This design was run with modified .lib files in place of the original ASAP7 PDK's. Gate delays, capacitances and power were changed (see the excerpt below), so these are not the results of the original ASAP7. The PDK's .lef, .gds and wire RC files are unchanged.

==> config.mk <==
export PLATFORM = asap7
export DESIGN_NAME = serial_adder_ctrl
export DESIGN_NICKNAME = d
export VERILOG_FILES = /design/src/rtl/serial_adder_ctrl.sv
export SDC_FILE = /design/constraint.sdc
export NUM_CORES = 1
export LEC_CHECK = 0
export ABC_AREA = 1
export ABC_CLOCK_PERIOD_IN_PS = 470
export BUFFER_PORTS_ARGS = -buffer_cell BUFx2_ASAP7_75t_R
export CAP_MARGIN = 20
export CORE_MARGIN = 2
export CORE_UTILIZATION = 40
export CORNER = WC
export CTS_CLUSTER_DIAMETER = 25
export DETAILED_ROUTE_END_ITERATION = 8
export GPL_TIMING_DRIVEN = 1
export PLACE_DENSITY = 0.67
export SLEW_MARGIN = 20
export SYNTH_ARGS = -nofsm -noshare
export SYNTH_HDL_FRONTEND = slang
export SYNTH_SLANG_ARGS = --single-unit
export WC_NLDM_LIB_FILES = /design/modified/asap7sc7p5t_AO_RVT_SS_nldm_211120.lib /design/modified/asap7sc7p5t_INVBUF_RVT_SS_nldm_220122.lib /design/modified/asap7sc7p5t_OA_RVT_SS_nldm_211120.lib /design/modified/asap7sc7p5t_SIMPLE_RVT_SS_nldm_211120.lib /design/modified/asap7sc7p5t_SEQ_RVT_SS_nldm_220123.lib
==> constraint.sdc <==
# times in ps, capacitances in fF
create_clock -name clk -period 470 [get_ports clk]
set_clock_uncertainty 20 [all_clocks]
set_input_delay 117.5 -clock clk [delete_from_list [all_inputs] [get_ports clk]]
set_output_delay 117.5 -clock clk [all_outputs]
set_load 5 [all_outputs]
==> src/rtl/serial_adder_ctrl.sv <==
// Bit-serial adder: one full-adder slice (two half adders + OR) processes one operand bit
// per clock, with valid/ready handshakes on the operand and result sides.

module half_adder (
    input  logic a_i,
    input  logic b_i,
    output logic sum_o,
    output logic carry_o
);
    assign sum_o   = a_i ^ b_i;
    assign carry_o = a_i & b_i;
endmodule

module serial_adder_ctrl #(
    parameter int unsigned WIDTH = 8
) (
    input  logic             clk,
    input  logic             rst_n,
    input  logic             in_valid,
    output logic             in_ready,
    input  logic [WIDTH-1:0] a_in,
    input  logic [WIDTH-1:0] b_in,
    input  logic             cin,
    output logic             out_valid,
    input  logic             out_ready,
    output logic [WIDTH-1:0] sum,
    output logic             cout
);
    localparam int unsigned CntW = (WIDTH > 1) ? $clog2(WIDTH) : 1;

    typedef enum logic [1:0] {
        StIdle = 2'd0,
        StRun  = 2'd1,
        StDone = 2'd2
    } state_e;

    state_e            state_q, state_d;
    logic [WIDTH-1:0]  a_sh_q, a_sh_d;
    logic [WIDTH-1:0]  b_sh_q, b_sh_d;
    logic [WIDTH-1:0]  sum_sh_q, sum_sh_d;
    logic [WIDTH-1:0]  sum_q, sum_d;
    logic              carry_q, carry_d;
    logic              cout_q, cout_d;
    logic [CntW-1:0]   cnt_q, cnt_d;

    logic h1_s, h1_c, h2_s, h2_c, c_next;

    half_adder u_ha1 (
        .a_i     (a_sh_q[0]),
        .b_i     (b_sh_q[0]),
        .sum_o   (h1_s),
        .carry_o (h1_c)
    );

    half_adder u_ha2 (
        .a_i     (h1_s),
        .b_i     (carry_q),
        .sum_o   (h2_s),
        .carry_o (h2_c)
    );

    assign c_next = h1_c | h2_c;

    always_comb begin
        state_d  = state_q;
        a_sh_d   = a_sh_q;
        b_sh_d   = b_sh_q;
        sum_sh_d = sum_sh_q;
        sum_d    = sum_q;
        carry_d  = carry_q;
        cout_d   = cout_q;
        cnt_d    = cnt_q;
        case (state_q)
            StIdle: begin
                if (in_valid) begin
                    a_sh_d  = a_in;
                    b_sh_d  = b_in;
                    carry_d = cin;
                    cnt_d   = '0;
                    state_d = StRun;
                end
            end
            StRun: begin
                // New sum bit enters at the MSB so the result ends up LSB-aligned.
                sum_sh_d = (sum_sh_q >> 1) | (WIDTH'(h2_s) << (WIDTH - 1));
                a_sh_d   = a_sh_q >> 1;
                b_sh_d   = b_sh_q >> 1;
                carry_d  = c_next;
                cnt_d    = cnt_q + CntW'(1);
                if (cnt_q == CntW'(WIDTH - 1)) begin
                    sum_d   = sum_sh_d;
                    cout_d  = c_next;
                    state_d = StDone;
                end
            end
            StDone: begin
                if (out_ready) begin
                    state_d = StIdle;
                end
            end
            default: state_d = StIdle;
        endcase
    end

    always_ff @(posedge clk) begin
        if (!rst_n) begin
            state_q  <= StIdle;
            a_sh_q   <= '0;
            b_sh_q   <= '0;
            sum_sh_q <= '0;
            sum_q    <= '0;
            carry_q  <= 1'b0;
            cout_q   <= 1'b0;
            cnt_q    <= '0;
        end else begin
            state_q  <= state_d;
            a_sh_q   <= a_sh_d;
            b_sh_q   <= b_sh_d;
            sum_sh_q <= sum_sh_d;
            sum_q    <= sum_d;
            carry_q  <= carry_d;
            cout_q   <= cout_d;
            cnt_q    <= cnt_d;
        end
    end

    // Held results live in sum_q/cout_q so they survive the next operation's RUN phase.
    assign in_ready  = rst_n && (state_q == StIdle);
    assign out_valid = (state_q == StDone);
    assign sum       = sum_q;
    assign cout      = cout_q;
endmodule

==> asap7_excerpts/config.mk <==
# Some lines of asap7/config.mk
# A value set with ?= is a default, which the design's own settings replace.
export DONT_USE_CELLS          = *x1p*_ASAP7* *xp*_ASAP7*
export DONT_USE_CELLS          += SDF* ICG*
export PLACE_DENSITY ?= 0.60
export MIN_ROUTING_LAYER       ?= M2
export MIN_CLK_ROUTING_LAYER   ?= M4
export MAX_ROUTING_LAYER       ?= M7
==> asap7_excerpts/tech.lef <==
# Some lines of asap7/lef/asap7_tech_1x_201209.lef
LAYER M2
  TYPE ROUTING ;
  DIRECTION HORIZONTAL ;
  WIDTH 0.018 ;
  PITCH 0.045 0.036 ;
END M2
LAYER M3
  TYPE ROUTING ;
  DIRECTION VERTICAL ;
  PITCH 0.036 ;
  WIDTH 0.018 ;
END M3
LAYER M4
  TYPE ROUTING ;
  DIRECTION HORIZONTAL ;
  PITCH 0.048 ;
  WIDTH 0.024 ;
END M4
LAYER M5
  TYPE ROUTING ;
  DIRECTION VERTICAL ;
  PITCH 0.048 ;
  WIDTH 0.024 ;
END M5
LAYER M6
  TYPE ROUTING ;
  DIRECTION HORIZONTAL ;
  PITCH 0.064 ;
  WIDTH 0.032 ;
END M6
LAYER M7
  TYPE ROUTING ;
  DIRECTION VERTICAL ;
  PITCH 0.064 ;
  WIDTH 0.032 ;
  TYPE ROUTING ;
  DIRECTION VERTICAL ;
END M7
# Some lines of asap7/lef/asap7sc7p5t_28_R_1x_220121a.lef
SITE asap7sc7p5t
  CLASS CORE ;
  SIZE 0.054 BY 0.270 ;
END asap7sc7p5t
==> asap7_excerpts/setRC.tcl <==
# Some lines of asap7/setRC.tcl
# kohm/um and fF/um, for estimates until the routed wires are extracted.
set_layer_rc -layer M2 -resistance 4.62311E-02 -capacitance 1.84542E-01
set_layer_rc -layer M3 -resistance 3.63251E-02 -capacitance 1.53955E-01
set_layer_rc -layer M4 -resistance 2.03083E-02 -capacitance 1.89434E-01
set_layer_rc -layer M5 -resistance 1.93005E-02 -capacitance 1.71593E-01
set_layer_rc -layer M6 -resistance 1.18619E-02 -capacitance 1.76146E-01
set_layer_rc -layer M7 -resistance 1.25311E-02 -capacitance 1.47030E-01
set_wire_rc -signal -resistance 3.23151E-02 -capacitance 1.73323E-01
set_wire_rc -clock -resistance 5.13971E-02 -capacitance 1.44549E-01
==> asap7_excerpts/modified/cells.lib <==
/* modified .lib: these are not the original PDK's values */
/* Excerpt of the modified library that the flow read. Cells: for some kinds of gate, the type with
   the most instances after synthesis of the first run. It also covers part of the worst setup path
   after synthesis of the first run. Delay tables are given for some arcs of that path, cut to the
   rows and columns near its slews and loads. Further tables are examples, with their first few
   index points only. All files have the units and conditions of the first. Everything else is left
   out. */
/* /design/modified/asap7sc7p5t_AO_RVT_SS_nldm_211120.lib (modified) */
library (asap7sc7p5t_AO_RVT_SS_nldm_211120) {
  delay_model : table_lookup;
  capacitive_load_unit (1,ff);
  leakage_power_unit : "1pW";
  time_unit : "1ps";
  voltage_unit : "1V";
  nom_voltage : 0.63;
  lu_table_template (delay_template_7x7_x1) {
    variable_1 : input_net_transition;
    variable_2 : total_output_net_capacitance;
  }
  cell (AOI21x1_ASAP7_75t_R) {
    area : 0.11664;
    leakage_power () {
      value : 976.736;
    }
    pin (Y) {
      direction : output;
      function : "(!A1 * !B) + (!A2 * !B)";
      max_capacitance : 23.04;
      timing () {
        related_pin : "A1";
        timing_sense : negative_unate;
        timing_type : combinational;
        cell_rise (delay_template_7x7_x1) {
          index_1 ("5, 10, 20");
          index_2 ("0.36, 0.72");
          values ( \
            "11.2014, 13.4875", \
            "12.3071, 14.6098", \
            "14.3996, 16.8148" \
          );
        }
      }
    }
    pin (A1) {
      direction : input;
      capacitance : 1.4927;
    }
    pin (A2) {
      direction : input;
      capacitance : 1.28376;
    }
    pin (B) {
      direction : input;
      capacitance : 1.54621;
    }
  }
}
/* /design/modified/asap7sc7p5t_INVBUF_RVT_SS_nldm_220122.lib (modified) */
library (asap7sc7p5t_INVBUF_RVT_SS_nldm_211120) {
  lu_table_template (delay_template_7x7_x1) {
    variable_1 : input_net_transition;
    variable_2 : total_output_net_capacitance;
  }
  cell (BUFx2_ASAP7_75t_R) {
    area : 0.0729;
    pin (Y) {
      direction : output;
      function : "A";
      max_capacitance : 92.16;
      timing () {
        related_pin : "A";
        timing_sense : positive_unate;
        timing_type : combinational;
        cell_rise (delay_template_7x7_x1) {
          index_1 ("10, 20, 40, 80");
          index_2 ("5.76, 11.52");
          values ( \
            "36.6563, 53.3559", \
            "39.9075, 56.5417", \
            "45.9902, 62.5497", \
            "55.3062, 71.9825" \
          );
        }
      }
    }
    pin (A) {
      direction : input;
      capacitance : 0.612865;
    }
  }
  cell (BUFx6f_ASAP7_75t_R) {
    area : 0.1458;
    leakage_power () {
      value : 4752.48;
    }
    pin (Y) {
      direction : output;
      function : "A";
      max_capacitance : 184.32;
    }
    pin (A) {
      direction : input;
      capacitance : 1.35428;
    }
  }
  cell (INVx1_ASAP7_75t_R) {
    area : 0.04374;
    leakage_power () {
      value : 374.794;
    }
    pin (Y) {
      direction : output;
      function : "!A";
      max_capacitance : 46.08;
      timing () {
        related_pin : "A";
        timing_sense : negative_unate;
        timing_type : combinational;
        cell_rise (delay_template_7x7_x1) {
          index_1 ("5, 10");
          index_2 ("0.72, 1.44");
          values ( \
            "8.14754, 11.9911", \
            "9.59851, 13.4686" \
          );
        }
      }
    }
    pin (A) {
      direction : input;
      capacitance : 0.758183;
    }
  }
}
/* /design/modified/asap7sc7p5t_OA_RVT_SS_nldm_211120.lib (modified) */
library (asap7sc7p5t_OA_RVT_SS_nldm_211120) {
  lu_table_template (delay_template_7x7_x1) {
    variable_1 : input_net_transition;
    variable_2 : total_output_net_capacitance;
  }
  cell (OA21x2_ASAP7_75t_R) {
    area : 0.10206;
    leakage_power () {
      value : 1472.45;
    }
    pin (Y) {
      direction : output;
      function : "(A1 * B) + (A2 * B)";
      max_capacitance : 92.16;
      timing () {
        related_pin : "A1";
        timing_sense : positive_unate;
        timing_type : combinational;
        cell_rise (delay_template_7x7_x1) {
          index_1 ("5, 10");
          index_2 ("1.44, 2.88");
          values ( \
            "28.9894, 34.5595", \
            "30.4593, 36.0371" \
          );
        }
      }
    }
    pin (A1) {
      direction : input;
      capacitance : 0.738727;
    }
    pin (A2) {
      direction : input;
      capacitance : 0.781811;
    }
    pin (B) {
      direction : input;
      capacitance : 0.765516;
    }
  }
}
/* /design/modified/asap7sc7p5t_SIMPLE_RVT_SS_nldm_211120.lib (modified) */
library (asap7sc7p5t_SIMPLE_RVT_SS_nldm_211120) {
  lu_table_template (delay_template_7x7_x1) {
    variable_1 : input_net_transition;
    variable_2 : total_output_net_capacitance;
  }
  power_lut_template (power_template_7x7_x1) {
    variable_1 : input_transition_time;
    variable_2 : total_output_net_capacitance;
  }
  cell (AND3x1_ASAP7_75t_R) {
    area : 0.08748;
    leakage_power () {
      value : 648.354;
    }
    pin (Y) {
      direction : output;
      function : "(A * B * C)";
      max_capacitance : 46.08;
      timing () {
        related_pin : "A";
        timing_sense : positive_unate;
        timing_type : combinational;
        cell_rise (delay_template_7x7_x1) {
          index_1 ("20, 40, 80");
          index_2 ("2.88, 5.76, 11.52");
          values ( \
            "29.9194, 40.7349, 61.8353", \
            "33.2446, 44.0592, 65.1738", \
            "38.6381, 49.5166, 70.6583" \
          );
        }
      }
      internal_power () {
        related_pin : "C";
        rise_power (power_template_7x7_x1) {
          index_1 ("5, 10, 20");
          index_2 ("0.72, 1.44, 2.88");
          values ( \
            "0.0856173, 0.0887988, 0.0920702", \
            "0.083574, 0.0866849, 0.089953", \
            "0.0807278, 0.0836417, 0.0868397" \
          );
        }
      }
    }
    pin (A) {
      direction : input;
      capacitance : 0.663888;
    }
    pin (B) {
      direction : input;
      capacitance : 0.618471;
    }
    pin (C) {
      direction : input;
      capacitance : 0.617515;
    }
  }
  cell (FAx1_ASAP7_75t_R) {
    area : 0.20412;
    leakage_power () {
      value : 1408.29;
    }
    pin (CON) {
      direction : output;
      function : "(!A * !B) + (!A * !CI) + (!B * !CI)";
      max_capacitance : 46.08;
      timing () {
        related_pin : "A";
        timing_sense : negative_unate;
        timing_type : combinational;
        cell_rise (delay_template_7x7_x1) {
          index_1 ("5, 10, 20");
          index_2 ("0.72, 1.44");
          values ( \
            "21.7681, 28.7319", \
            "23.0396, 30.0248", \
            "25.2856, 32.2956" \
          );
        }
      }
    }
    pin (SN) {
      direction : output;
      function : "(A * B * !CI) + (A * !B * CI) + (!A * B * CI) + (!A * !B * !CI)";
      max_capacitance : 46.08;
    }
    pin (A) {
      direction : input;
      capacitance : 2.30355;
    }
    pin (B) {
      direction : input;
      capacitance : 2.52048;
    }
    pin (CI) {
      direction : input;
      capacitance : 1.91266;
    }
  }
  cell (NAND2x1_ASAP7_75t_R) {
    area : 0.08748;
    leakage_power () {
      value : 683.333;
    }
    pin (Y) {
      direction : output;
      function : "(!A) + (!B)";
      max_capacitance : 46.08;
      timing () {
        related_pin : "A";
        timing_sense : negative_unate;
        timing_type : combinational;
        cell_rise (delay_template_7x7_x1) {
          index_1 ("5, 10, 20");
          index_2 ("0.72, 1.44, 2.88");
          values ( \
            "14.0395, 18.4912, 27.2071", \
            "15.5816, 20.0715, 28.8236", \
            "18.8996, 23.3623, 32.1147" \
          );
        }
      }
    }
    pin (A) {
      direction : input;
      capacitance : 0.980393;
    }
    pin (B) {
      direction : input;
      capacitance : 0.979911;
    }
  }
  cell (NOR2x1_ASAP7_75t_R) {
    area : 0.08748;
    leakage_power () {
      value : 608.639;
    }
    pin (Y) {
      direction : output;
      function : "(!A * !B)";
      max_capacitance : 46.08;
      timing () {
        related_pin : "A";
        timing_sense : negative_unate;
        timing_type : combinational;
        cell_rise (delay_template_7x7_x1) {
          index_1 ("5, 10, 20");
          index_2 ("0.72, 1.44");
          values ( \
            "7.94848, 10.599", \
            "8.87878, 11.549", \
            "10.4893, 13.1794" \
          );
        }
      }
      internal_power () {
        related_pin : "B";
        rise_power (power_template_7x7_x1) {
          index_1 ("5, 10, 20");
          index_2 ("0.72, 1.44, 2.88");
          values ( \
            "0.159366, 0.161685, 0.162959", \
            "0.155093, 0.157875, 0.160203", \
            "0.151646, 0.153909, 0.157384" \
          );
        }
      }
    }
    pin (A) {
      direction : input;
      capacitance : 1.10944;
    }
    pin (B) {
      direction : input;
      capacitance : 1.12767;
    }
  }
  cell (OR2x2_ASAP7_75t_R) {
    area : 0.08748;
    leakage_power () {
      value : 1462.39;
    }
    pin (Y) {
      direction : output;
      function : "(A) + (B)";
      max_capacitance : 92.16;
      timing () {
        related_pin : "A";
        timing_sense : positive_unate;
        timing_type : combinational;
        cell_rise (delay_template_7x7_x1) {
          index_1 ("5, 10, 20");
          index_2 ("1.44, 2.88, 5.76");
          values ( \
            "17.7581, 21.3703, 27.908", \
            "19.0401, 22.6488, 29.2071", \
            "21.469, 25.0685, 31.611" \
          );
        }
      }
    }
    pin (A) {
      direction : input;
      capacitance : 0.600753;
    }
    pin (B) {
      direction : input;
      capacitance : 0.618263;
    }
  }
}
/* /design/modified/asap7sc7p5t_SEQ_RVT_SS_nldm_220123.lib (modified) */
library (asap7sc7p5t_SEQ_RVT_SS_nldm_220123) {
  lu_table_template (delay_template_7x7) {
    variable_1 : input_net_transition;
    variable_2 : total_output_net_capacitance;
  }
  power_lut_template (passive_power_template_7x1) {
    variable_1 : input_transition_time;
  }
  cell (DFFHQNx1_ASAP7_75t_R) {
    area : 0.2916;
    leakage_power () {
      value : 1951.91;
    }
    pin (QN) {
      direction : output;
      function : "IQN";
      max_capacitance : 46.08;
      timing () {
        related_pin : "CLK";
        timing_sense : non_unate;
        timing_type : rising_edge;
        cell_rise (delay_template_7x7) {
          index_1 ("5, 10");
          index_2 ("1.44, 2.88, 5.76");
          values ( \
            "55.105, 64.1137, 79.3138", \
            "56.4023, 65.4152, 80.6126" \
          );
        }
      }
    }
    pin (CLK) {
      direction : input;
      capacitance : 0.62976;
      internal_power () {
        when : "(!D * !QN)";
        fall_power (passive_power_template_7x1) {
          index_1 ("5, 10");
          values ( \
            "0.32945, 0.327915" \
          );
        }
      }
    }
    pin (D) {
      direction : input;
      capacitance : 0.739864;
    }
    ff (IQN,IQNN) {
      clocked_on : "CLK";
      next_state : "!D";
    }
  }
}
The following results are with the modified .lib, not the original.
# Word level (Yosys, flattened, before mapping)

Index checks and enable logic that the tools add are counted.

Add/subtract/negate cells: 1
Multiply operators: 0
Div/mod/pow operators: 0
Magnitude comparators: 0
Equal/unequal tests: 6
Shifts and indexed selects: 0
Muxes and demuxes: 12
Bitwise operators: 6
Reduce and logical (&&, ||, !) cells: 6

Operator list:

| operator              | count |
|---|---|
| $pmux W8 S2           | 2 |
| $mux W8               | 2 |
| $or A7 B8 Y8          | 1 |
| $mux W2               | 3 |
| $pmux W2 S3           | 1 |
| $pmux W3 S2           | 1 |
| $ne A2 B2 Y1 const B  | 2 |
| $reduce_and A2 Y1     | 2 |
| $add A3 B1 Y3 const B | 1 |
| $eq A3 B3 Y1 const B  | 1 |
| $mux W3               | 1 |
| $reduce_and A3 Y1     | 1 |
| $and A1 B1 Y1         | 2 |
| $eq A2 B1 Y1 const B  | 1 |
| $eq A2 B2 Y1 const B  | 1 |
| $logic_not A2 Y1      | 1 |
| $ne A2 B1 Y1 const B  | 1 |
| $pmux W1 S2           | 1 |
| $reduce_bool A2 Y1    | 1 |
| $xor A1 B1 Y1         | 2 |
| $logic_and A1 B1 Y1   | 1 |
| $mux W1               | 1 |
| $or A1 B1 Y1          | 1 |

Flip-flop bits (word level): 39
Latch bits: 0
Bits in writable memories: 0
ROM bits: 0
Output and inout port bits: 11
Memories kept: 0

# Longest topological paths before layout

Gate-level depths: netlist of the first run.

Depth in word-level cells: 4
Depth in mapped cells: 7
Gate-level depth less buffers: 7

# Modules after synthesis

A second synthesis of the first run with hierarchy kept.

Cells, all modules: 302
Area, all modules: 33.840 µm²

Modules (own cells, without submodules):

| module            | times used | cells each | area each (µm²) |
|---|---|---|---|
| serial_adder_ctrl | 1          | 298        | 33.315 |
| half_adder        | 2          | 2          | 0.262 |

# Least setup slack after synthesis of the first run

Ideal clock, no wire load.

Kind: register to output
From: register state_q[1]
To: output port in_ready
Data arrival time: 194.8 ps
Data required time: 332.5 ps
Path slack: 137.8 ps
Cell stages (with the launch flop): 4
Buffers on the path: 2
Cells stage by stage: DFFHQNx1 -> BUFx2 -> BUFx2 -> AND3x1

Longest elaborated chain between the ends: 2

Ends and longest elaborated chain:

| what                   | RTL line | source |
|---|---|---|
| from (decl)            | 37       | `state_e state_q, state_d;` |
| from (signal assigned) | 107      | `state_q <= StIdle;` |
| from (signal assigned) | 116      | `state_q <= state_d;` |
| $logic_not A2 Y1       | 128      | `assign in_ready = rst_n && (state_q == StIdle);` |
| $logic_and A1 B1 Y1    | 128      |  |
| to (decl)              | 20       | `output logic in_ready,` |

No other way between the ends.

# Worst setup path after layout of the first run

Ends and elaborated chain as after synthesis.

# The excerpt's cells in the synthesized netlist of the first run

Instances and area:

| cell type                    | count | total area (µm²) |
|---|---|---|
| NOR2x1                       | 104   | 9.098 |
| INVx1                        | 51    | 2.231 |
| DFFHQNx1                     | 38    | 11.081 |
| AND3x1                       | 29    | 2.537 |
| NAND2x1                      | 15    | 1.312 |
| OA21x2                       | 8     | 0.816 |
| BUFx6f                       | 6     | 0.875 |
| BUFx2                        | 4     | 0.292 |
| AOI21x1                      | 2     | 0.233 |
| FAx1                         | 1     | 0.204 |
| OR2x2                        | 1     | 0.087 |
| types not in the excerpt (5) | 38    | 4.622 |
| total                        | 297   | 33.388 |

# Cell delays on the worst setup path before layout of the first run

Ideal clock, no wire load.

Kind: register to output
Clock arrival at the launching flip-flop: 0.0 ps

Arc by arc:

| cell type | pins      | edge in and out | input slew (ps) | fanout | load (fF) | cell delay (ps) |
|---|---|---|---|---|---|---|
| DFFHQNx1  | CLK to QN | rise to rise    | 0.0             | 2      | 2.07      | 57.7 |
| BUFx2     | A to Y    | rise to rise    | 34.3            | 10     | 6.14      | 45.4 |
| BUFx2     | A to Y    | rise to rise    | 43.7            | 10     | 6.68      | 49.5 |
| AND3x1    | A to Y    | rise to rise    | 47.2            | 1      | 5.00      | 42.2 |

Data arrival time: 194.8 ps
Data required time: 332.5 ps
Path slack: 137.7 ps

The following results are with the modified .lib, not the original.
==> results.sh, run 1 <==
export IMPL_final_setup_viol_count=0
export IMPL_end_kind="output port"
export IMPL_design_area_um2=37.2
export IMPL_wire_per_inst_um=1.37
export IMPL_die_w_um=13.1
export IMPL_area_growth_pct=11.4
export IMPL_critPathBufInv=2
export IMPL_die_h_um=13.1
export IMPL_firstDrtPassIters=4
export IMPL_vias_per_cell=5.33
export IMPL_cts_hold_buf=0
export IMPL_clockBufferDepth=2
export IMPL_worstPathRequired_ps=333
export IMPL_seq_area_frac_synth=0.332
export IMPL_hpwl_um=398
export IMPL_cts_sinks=38
export IMPL_numPortBuffers=31
export IMPL_final_common_cell="NOR2x1"
export IMPL_fin_crit_sh=0.924
export IMPL_io_pins=32
export IMPL_cts_setup_buffers=0
export IMPL_drcViolationCount=0
export IMPL_layout_drive_gt1_share=0.244
export IMPL_leakagePower_nw=239
export IMPL_core_um2=80.8
export IMPL_rr_startpoint="state_q[0]"
export IMPL_startpoint_type="flip-flop"
export IMPL_p_per_area_nw_per_um2=4030
export IMPL_status="finished clean"
export IMPL_grt_max_degree=22
export IMPL_cts_tree="done"
export IMPL_maxCapViolations=0
export IMPL_antenna_cells=0
export IMPL_arrival_ps=297
export IMPL_drv_slew=0
export IMPL_avgSynthCellArea_um2=0.112
export IMPL_gp_congestion=0.533
export IMPL_num_rows=33
export IMPL_path_class="reg2out"
export IMPL_syn_inst=297
export IMPL_reg2reg_to="a_sh_q[6]"
export IMPL_crit_path_max_incr_delay_ps=73
export IMPL_final_setup_tns_ps=0
export IMPL_synth_ff_latch_count=38
export IMPL_syn_area_um2=33.4
export IMPL_fmax_ghz=2.30
export IMPL_start_util=0.413
export IMPL_worst_r2r_setup_slack_ps=141
export IMPL_grt_pass1_wl_um=902
export IMPL_ant_nets=0
export IMPL_crit_chain="BUFx2 -> AND3x1 -> BUFx2"
export IMPL_clkTransAtPathRegs_ps=63
export IMPL_place_area_um2=36.5
export IMPL_crit_cells=3
export IMPL_n_fill_cell=451
export IMPL_endpoint="in_ready"
export IMPL_vias=2101
export IMPL_synth_nets=319
export IMPL_hp_class="reg2reg"
export IMPL_slowest_stage="DFFHQNx1"
export IMPL_overflow=0
export IMPL_final_nets=349
export IMPL_rsz0062_at_grt="no"
export IMPL_cts_resized=0
export IMPL_grt_total_usage=0.0394
export IMPL_worst_slew_pin_slew_ps=142
export IMPL_relSlewSlack=0.557
export IMPL_drt_first_iter_violations=63
export IMPL_drt_wl_total_um=538
export IMPL_crit_family="buffers and inverters"
export IMPL_cts_htree_levels=2
export IMPL_cts_root_buf="BUFx2"
export IMPL_cts_inserted_buffers=5
export IMPL_cp_common_cell="BUFx2"
export IMPL_cp_startpoint="state_q[1]"
export IMPL_die_area_um2=173
export IMPL_critPathMaxFanout=19
export IMPL_vdd_ir_drop_max_v=0.00113
export IMPL_final_cell_mix="NOR2x1, INVx1, BUFx2"
export IMPL_clock_latency_ps=78
export IMPL_min_period_ps=434
export IMPL_grt_pass1_vias=2016
export IMPL_total_power_w=0.000150
export IMPL_hold_viol=0
export IMPL_reg2reg_depth=6
export IMPL_synth_cell_type_count=16
export IMPL_ys_warn_count=1
registers in the layout, summed over array words and instances (netlist names):
name / cells
a_sh_q: 8
b_sh_q: 8
sum: 8
sum_sh_q: 7
cnt_q: 3
state_q: 2
carry_q: 1
cout: 1
cell usage after synthesis:
| master | number | area [um^2] |
|---|---|---|
| BUFx2 | 4 | 0.292 |
| BUFx6f | 6 | 0.875 |
| FAx1 | 1 | 0.204 |
| NOR2x1 | 104 | 9.10 |
| AND2x2 | 9 | 0.787 |
| OR2x2 | 1 | 0.0875 |
| INVx1 | 51 | 2.23 |
| BUFx3 | 6 | 0.525 |
| AND2x4 | 12 | 1.75 |
| AND3x1 | 29 | 2.54 |
| DFFHQNx1 | 38 | 11.1 |
| NOR3x1 | 9 | 1.44 |
| OA21x2 | 8 | 0.816 |
| NAND2x1 | 15 | 1.31 |
| AOI21x1 | 2 | 0.233 |
| INVx2 | 2 | 0.117 |
per-layer routing:
layer  global-route usage  vias up  wire length, um
M1                      -      927                -
M6                      0        0                0
M7                      0        -                0
M2                 0.0865     1090              229
M5                 0.0182        0               27
M3                 0.0724       61              245
M4                 0.0155       23               35
logic make-up after synthesis:
kind of cell / Yosys count / share of synthesized area
and+or+nand+nor: 179 / 0.510
buffers and inverters: 69 / 0.121
adders and majority gates: 1 / 0.00611
AOI/OAI and AO/OA: 10 / 0.0314
DFF: 38 / 0.332
power by group:
part	switching [W]	total (W)	internal, W
combinational	0.0000246	0.0000410	0.0000163
clock	0.0000316	0.0000485	0.0000169
sequential	0.00000225	0.0000604	0.0000581
total	0.0000584	0.000150	0.0000913
final cells by class:
| cell class | count | area [um^2] | share of cell area |
|---|---|---|---|
| Multi-Input combinational cell | 190 | 18.3 | 0.491 |
| Sequential cell | 38 | 11.1 | 0.298 |
| Timing Repair Buffer | 39 | 2.89 | 0.0776 |
| Inverter | 53 | 2.36 | 0.0635 |
| Tap cell | 66 | 1.92 | 0.0517 |
| Clock buffer | 7 | 0.612 | 0.0165 |
| Clock inverter | 1 | 0.0729 | 0.00196 |
how the worst min path moves through the flow:
stage | end | start | depth (start not counted)
finish | cnt_q[2] | cnt_q[2] | 3
global route | a_sh_q[7] | a_in[7] | 4
CTS | b_sh_q[7] | b_in[7] | 4
detailed placement | cnt_q[2] | cnt_q[2] | 3
global placement | cnt_q[2] | cnt_q[2] | 3
floorplan | cnt_q[2] | cnt_q[2] | 3
metrics by stage:
stage | util | instances | worst slack (ps) | hold WS [ps]
6_report | 0.460 | 394 | 35.7 | 45.0
3_3_place_gp | 0.452 | 386 | 104 | 46.3
5_1_grt | 0.460 | 394 | 24.8 | 41.8
4_1_cts | 0.460 | 394 | 36.0 | 44.7
3_5_place_dp | 0.452 | 386 | 104 | 47.1
2_1_floorplan | - | 297 | 138 | 44.3
worst register-to-register path: cells and delay by family (launching register included):
kind,cells,stage delay [ps]
buffers and inverters,1,70
DFF,1,98
and+or+nand+nor,5,128
Note: power is estimated with default switching activity, not from simulation.
==> run 2, diff against run 1 <==
--- a/config.mk
+++ b/config.mk
@@ -10,12 +10,12 @@
 export BUFFER_PORTS_ARGS = -buffer_cell BUFx2_ASAP7_75t_R
 export CAP_MARGIN = 20
 export CORE_MARGIN = 2
-export CORE_UTILIZATION = 40
+export CORE_UTILIZATION = 35
 export CORNER = WC
 export CTS_CLUSTER_DIAMETER = 25
 export DETAILED_ROUTE_END_ITERATION = 8
 export GPL_TIMING_DRIVEN = 1
-export PLACE_DENSITY = 0.67
+export PLACE_DENSITY = 0.62
 export SLEW_MARGIN = 20
 export SYNTH_ARGS = -nofsm -noshare
 export SYNTH_HDL_FRONTEND = slang
The following results are with the modified .lib, not the original.
==> run 2 against run 1 <==
Hold slack worse by 2.6 ps. Clock-buffer cell count is 1 lower. Critical path depth stayed put. Critical endpoint is now out_valid. Maximum frequency is 3.3% lower. Flip-flop and latch count stayed put. Non-clock buffer count is 2 lower. Critical path type unchanged. Setup slack worse by 15 ps. Combinational power is 1% higher. Utilization is 5.2 points lower. Global-route usage is 0.17 points lower.
==> results.sh, run 2 (synthesized netlist as in run 1, its figures left out) <==
export IMPL_status="finished clean"
export IMPL_startpoint_type="flip-flop"
export IMPL_setup_ws_ps=20.9
export IMPL_cts_setup_buffers=0
export IMPL_power_frac_comb=0.273
export IMPL_cts_resized=0
export IMPL_p_per_area_nw_per_um2=4060
export IMPL_final_cell_mix="NOR2x1, INVx1, BUFx2"
export IMPL_reg2reg_to="a_sh_q[6]"
export IMPL_maxCapViolations=0
export IMPL_ant_nets=0
export IMPL_antenna_cells=0
export IMPL_start_util=0.366
export IMPL_final_nets=347
export IMPL_critPathMaxFanout=12
export IMPL_cts_tree="done"
export IMPL_cts_hold_buf=0
export IMPL_internal_power_w=0.0000900
export IMPL_relSlewSlack=0.460
export IMPL_final_common_cell="NOR2x1"
export IMPL_final_setup_viol_count=0
export IMPL_reg2reg_depth=7
export IMPL_num_rows=35
export IMPL_path_class="reg2out"
export IMPL_drt_wl_total_um=567
export IMPL_grt_total_usage=0.0377
export IMPL_numPortBuffers=31
export IMPL_hp_class="in2reg"
export IMPL_netSwitchingPower_w=0.0000614
export IMPL_rsz0062_at_grt="no"
export IMPL_clock_latency_ps=81
export IMPL_grt_max_degree=31
export IMPL_final_util=0.409
export IMPL_worstPathRequired_ps=333
export IMPL_dr_wl_m4_um=24
export IMPL_end_kind="output port"
export IMPL_firstDrtPassIters=2
export IMPL_p_seq_frac=0.399
export IMPL_gp_congestion=0.530
export IMPL_total_power_w=0.000152
export IMPL_min_period_ps=449
export IMPL_wl_m2_um=250
export IMPL_clockPowerShare=0.328
export IMPL_wire_per_inst_um=1.43
export IMPL_vdd_ir_drop_max_v=0.00112
export IMPL_clockBufferDepth=2
export IMPL_vias=2068
export IMPL_cts_sinks=38
export IMPL_core_um2=91.3
export IMPL_leakagePower_nw=240
export IMPL_die_h_um=13.8
export IMPL_worst_slew_pin_slew_ps=173
export IMPL_die_w_um=13.8
export IMPL_layout_drive_gt1_share=0.239
export IMPL_cts_htree_levels=2
export IMPL_area_growth_pct=11.8
export IMPL_vias_per_cell=5.22
export IMPL_hpwl_um=409
export IMPL_cts_inserted_buffers=5
export IMPL_fmax_ghz=2.23
export IMPL_power_share_switching=0.405
export IMPL_post_place_ws_ps=103
export IMPL_worst_r2r_setup_slack_ps=119
export IMPL_drt_first_iter_violations=28
export IMPL_grt_pass1_vias=1998
export IMPL_io_pins=32
export IMPL_final_setup_tns_ps=0
export IMPL_clkTransAtPathRegs_ps=69
export IMPL_min_to="b_sh_q[7]"
export IMPL_fin_crit_sh=0.956
export IMPL_arrival_ps=312
export IMPL_hold_start="b_in[7]"
export IMPL_cts_root_buf="BUFx2"
export IMPL_die_area_um2=190
export IMPL_rr_startpoint="state_q[1]"
export IMPL_drv_slew=0
export IMPL_hold_viol=0
export IMPL_wl_m3_um=263
export IMPL_drcViolationCount=0
export IMPL_grt_pass1_wl_um=948
export IMPL_overflow=0
export IMPL_holdPathStages=4
run 2: area by class of cell:
type,instances,area (um^2)
fillers,503,54.0
clock inverters,2,0.160
repair buffers,37,2.92
well taps,70,2.04
inverters,53,2.36
flip-flops and latches,38,11.1
multi-input cells,190,18.3
clock buffers,6,0.510
run 2: worst max-delay path, cell delays in order (launching register included):
cell and delay (ps):
DFFHQNx1 100, BUFx2 70, NOR2x1 19, BUFx2 38
run 2: worst max-delay path by stage:
stage	slack, ps	end	start	cells after the start
after floorplan	138	in_ready	state_q[1]	3
after global placement	104	in_ready	rst_n	3
after detailed placement	103	in_ready	rst_n	3
after CTS	17	out_valid	state_q[1]	3
after global routing	4	out_valid	state_q[1]	3
final	21	out_valid	state_q[1]	3
run 2: layer usage:
layer / track usage / vias to the layer above / share of wire
M5: 0.0178 / 0 / 0.051
M3: 0.0708 / 65 / 0.46
M6: 0 / 0 / 0
M4: 0.00861 / 26 / 0.042
M1: - / 923 / -
M2: 0.0866 / 1054 / 0.44
M7: 0 / - / 0
run 2: per-stage QoR:
stage | hold slack (ps) | cell area (um^2) | std cells
floorplan | 44.3 | 33.4 | 297
global placement | 46.1 | 36.7 | 388
detailed placement | 45.8 | 36.7 | 388
CTS | 41.5 | 37.3 | 396
global route | 38.8 | 37.3 | 396
finish | 42.4 | 37.3 | 396
run 2: power by group through the flow:
stage	registers, W	logic [W]	clock network, W
finish	0.0000605	0.0000415	0.0000497
global route	0.0000607	0.0000437	0.0000525
CTS	0.0000605	0.0000418	0.0000504
detailed placement	0.0000628	0.0000416	0
global placement	0.0000627	0.0000414	0
floorplan	0.0000622	0.0000383	0
==> run 3, diff against run 2 <==
--- a/config.mk
+++ b/config.mk
@@ -5,7 +5,6 @@
 export SDC_FILE = /design/constraint.sdc
 export NUM_CORES = 1
 export LEC_CHECK = 0
-export ABC_AREA = 1
 export ABC_CLOCK_PERIOD_IN_PS = 470
 export BUFFER_PORTS_ARGS = -buffer_cell BUFx2_ASAP7_75t_R
 export CAP_MARGIN = 20
The following results are with the modified .lib, not the original.
==> run 3 against run 2 <==
Via count is 21% lower. Clock-buffer cell count is 2 higher. Maximum frequency is 6.4% higher. Sequential power is 2% higher. Largest cell class unchanged.
==> results.sh, run 3 <==
export IMPL_status="finished clean"
export IMPL_grt_pass1_vias=1492
export IMPL_clkTransAtPathRegs_ps=70
export IMPL_gp_congestion=0.513
export IMPL_start_util=0.372
export IMPL_arrival_ps=284
export IMPL_rr_startpoint="state_q[1]"
export IMPL_grt_max_degree=22
export IMPL_fmax_ghz=2.37
export IMPL_die_area_um2=157
export IMPL_n_fill_cell=347
export IMPL_leakagePower_nw=219
export IMPL_synth_ff_latch_count=38
export IMPL_io_pins=32
export IMPL_ys_top_cells_by_count="DFFHQNx1, INVx1, NAND2x1"
export IMPL_total_power_w=0.000154
export IMPL_min_period_ps=422
export IMPL_vias=1634
export IMPL_ys_flop_type="DFFHQNx1"
export IMPL_grt_pass1_wl_um=721
export IMPL_path_class="reg2out"
export IMPL_synth_cell_type_count=23
export IMPL_place_area_um2=28.7
export IMPL_syn_area_um2=25.4
export IMPL_synth_area_top_cells="DFFHQNx1, AOI221x1, OA211x2"
export IMPL_async_flop_share=0
export IMPL_hpwl_um=322
export IMPL_vias_per_cell=5.88
export IMPL_synth_top_area_cell="DFFHQNx1"
export IMPL_design_area_um2=29.8
export IMPL_fin_crit_sh=0.898
export IMPL_clock_latency_ps=81
export IMPL_cts_root_buf="BUFx2"
export IMPL_clockBufferDepth=2
export IMPL_seq_area_frac_synth=0.437
export IMPL_ys_warn_count=1
export IMPL_drt_first_iter_violations=62
export IMPL_hold_start="out_ready"
export IMPL_cts_inserted_buffers=5
export IMPL_crit_path_max_incr_delay_ps=117
export IMPL_numPortBuffers=31
export IMPL_cts_htree_levels=2
export IMPL_final_common_cell="BUFx2"
export IMPL_grt_total_usage=0.0359
export IMPL_core_um2=68.2
export IMPL_die_h_um=12.5
export IMPL_final_setup_viol_count=0
export IMPL_die_w_um=12.5
export IMPL_cts_tree="done"
export IMPL_drcViolationCount=0
export IMPL_vdd_ir_drop_max_v=0.00170
export IMPL_hold_viol=0
export IMPL_firstDrtPassIters=3
export IMPL_cts_hold_buf=0
export IMPL_relSlewSlack=0.245
export IMPL_syn_inst=186
export IMPL_rsz0062_at_grt="no"
export IMPL_final_setup_tns_ps=0
export IMPL_maxCapViolations=0
export IMPL_area_growth_pct=17.3
export IMPL_min_to="state_q[1]"
export IMPL_startpoint_type="flip-flop"
export IMPL_end_kind="output port"
export IMPL_synth_nets=208
export IMPL_cts_sinks=38
export IMPL_worst_r2r_setup_slack_ps=88
export IMPL_final_nets=239
export IMPL_layout_drive_gt1_share=0.408
export IMPL_antenna_cells=0
export IMPL_cts_resized=0
export IMPL_yosysMostFrequentCell="DFFHQNx1"
export IMPL_final_cell_mix="BUFx2, DFFHQNx1, INVx1"
export IMPL_drv_slew=0
export IMPL_num_rows=30
export IMPL_avgSynthCellArea_um2=0.136
export IMPL_drt_wl_total_um=442
export IMPL_slowest_stage="DFFHQNx1"
export IMPL_worstPathRequired_ps=333
export IMPL_reg2reg_to="a_sh_q[3]"
export IMPL_worst_slew_pin_slew_ps=241
export IMPL_critPathMaxFanout=12
export IMPL_hp_class="in2reg"
export IMPL_ant_nets=0
export IMPL_reg2reg_depth=4
export IMPL_p_per_area_nw_per_um2=5170
export IMPL_netlist_area_leader_share=0.437
export IMPL_holdPathStages=3
export IMPL_cts_setup_buffers=0
export IMPL_crit_chain="INVx1 -> AND2x2 -> BUFx2"
export IMPL_overflow=0
export IMPL_wire_per_inst_um=1.59
==> run 3: final cells by class <==
type	instances	area, um^2	share of cell area
Clock buffer	8	1.04	0.0348
Tap cell	60	1.75	0.0588
Multi-Input combinational cell	104	11.8	0.396
Inverter	31	1.40	0.0470
Timing Repair Buffer	37	2.73	0.0916
Sequential cell	38	11.1	0.372
==> run 3: kinds of logic after synthesis <==
kind of cell	after synthesis	share of synthesized area
compound gates	64	0.318
fa+ha+maj	1	0.00804
flops	38	0.437
simple gates	39	0.138
buf+inv	44	0.0994
==> run 3: worst max path at each step <==
stage,end,start,slack [ps]
after floorplan,in_ready,rst_n,139
after global placement,a_sh_q[3],state_q[1],104
after detailed placement,a_sh_q[3],state_q[1],101
after CTS,out_valid,state_q[1],44
after global routing,out_valid,state_q[1],30
final,out_valid,state_q[1],48
==> run 3: metal layers <==
| layer | track usage | routed length, um |
|---|---|---|
| M2 | 0.0822 | 193 |
| M3 | 0.0604 | 184 |
| M4 | 0.0220 | 46 |
| M5 | 0.0127 | 18 |
| M6 | 0 | 0 |
| M7 | 0 | 0 |
==> run 3: critical path, delay by kind of cell, from the launching register on <==
kind          cells  cell delay [ps]
flops             1              117
buf+inv           2               64
simple gates      1               21
==> run 3: power by group <==
group,switching [W],internal (W)
Clock,0.0000340,0.0000300
Combinational,0.0000152,0.0000128
Sequential,0.00000325,0.0000585
Total,0.0000524,0.000101
==> run 3: per-stage QoR <==
| stage | utilization | cells | hold WS [ps] | setup WS (ps) |
|---|---|---|---|---|
| after floorplan | - | 186 | 50.8 | 139 |
| after global placement | 0.421 | 270 | 53.0 | 104 |
| after detailed placement | 0.421 | 270 | 52.8 | 101 |
| after CTS | 0.436 | 278 | 40.7 | 43.9 |
| after global routing | 0.436 | 278 | 35.9 | 30.2 |
| final | 0.436 | 278 | 42.5 | 48.0 |
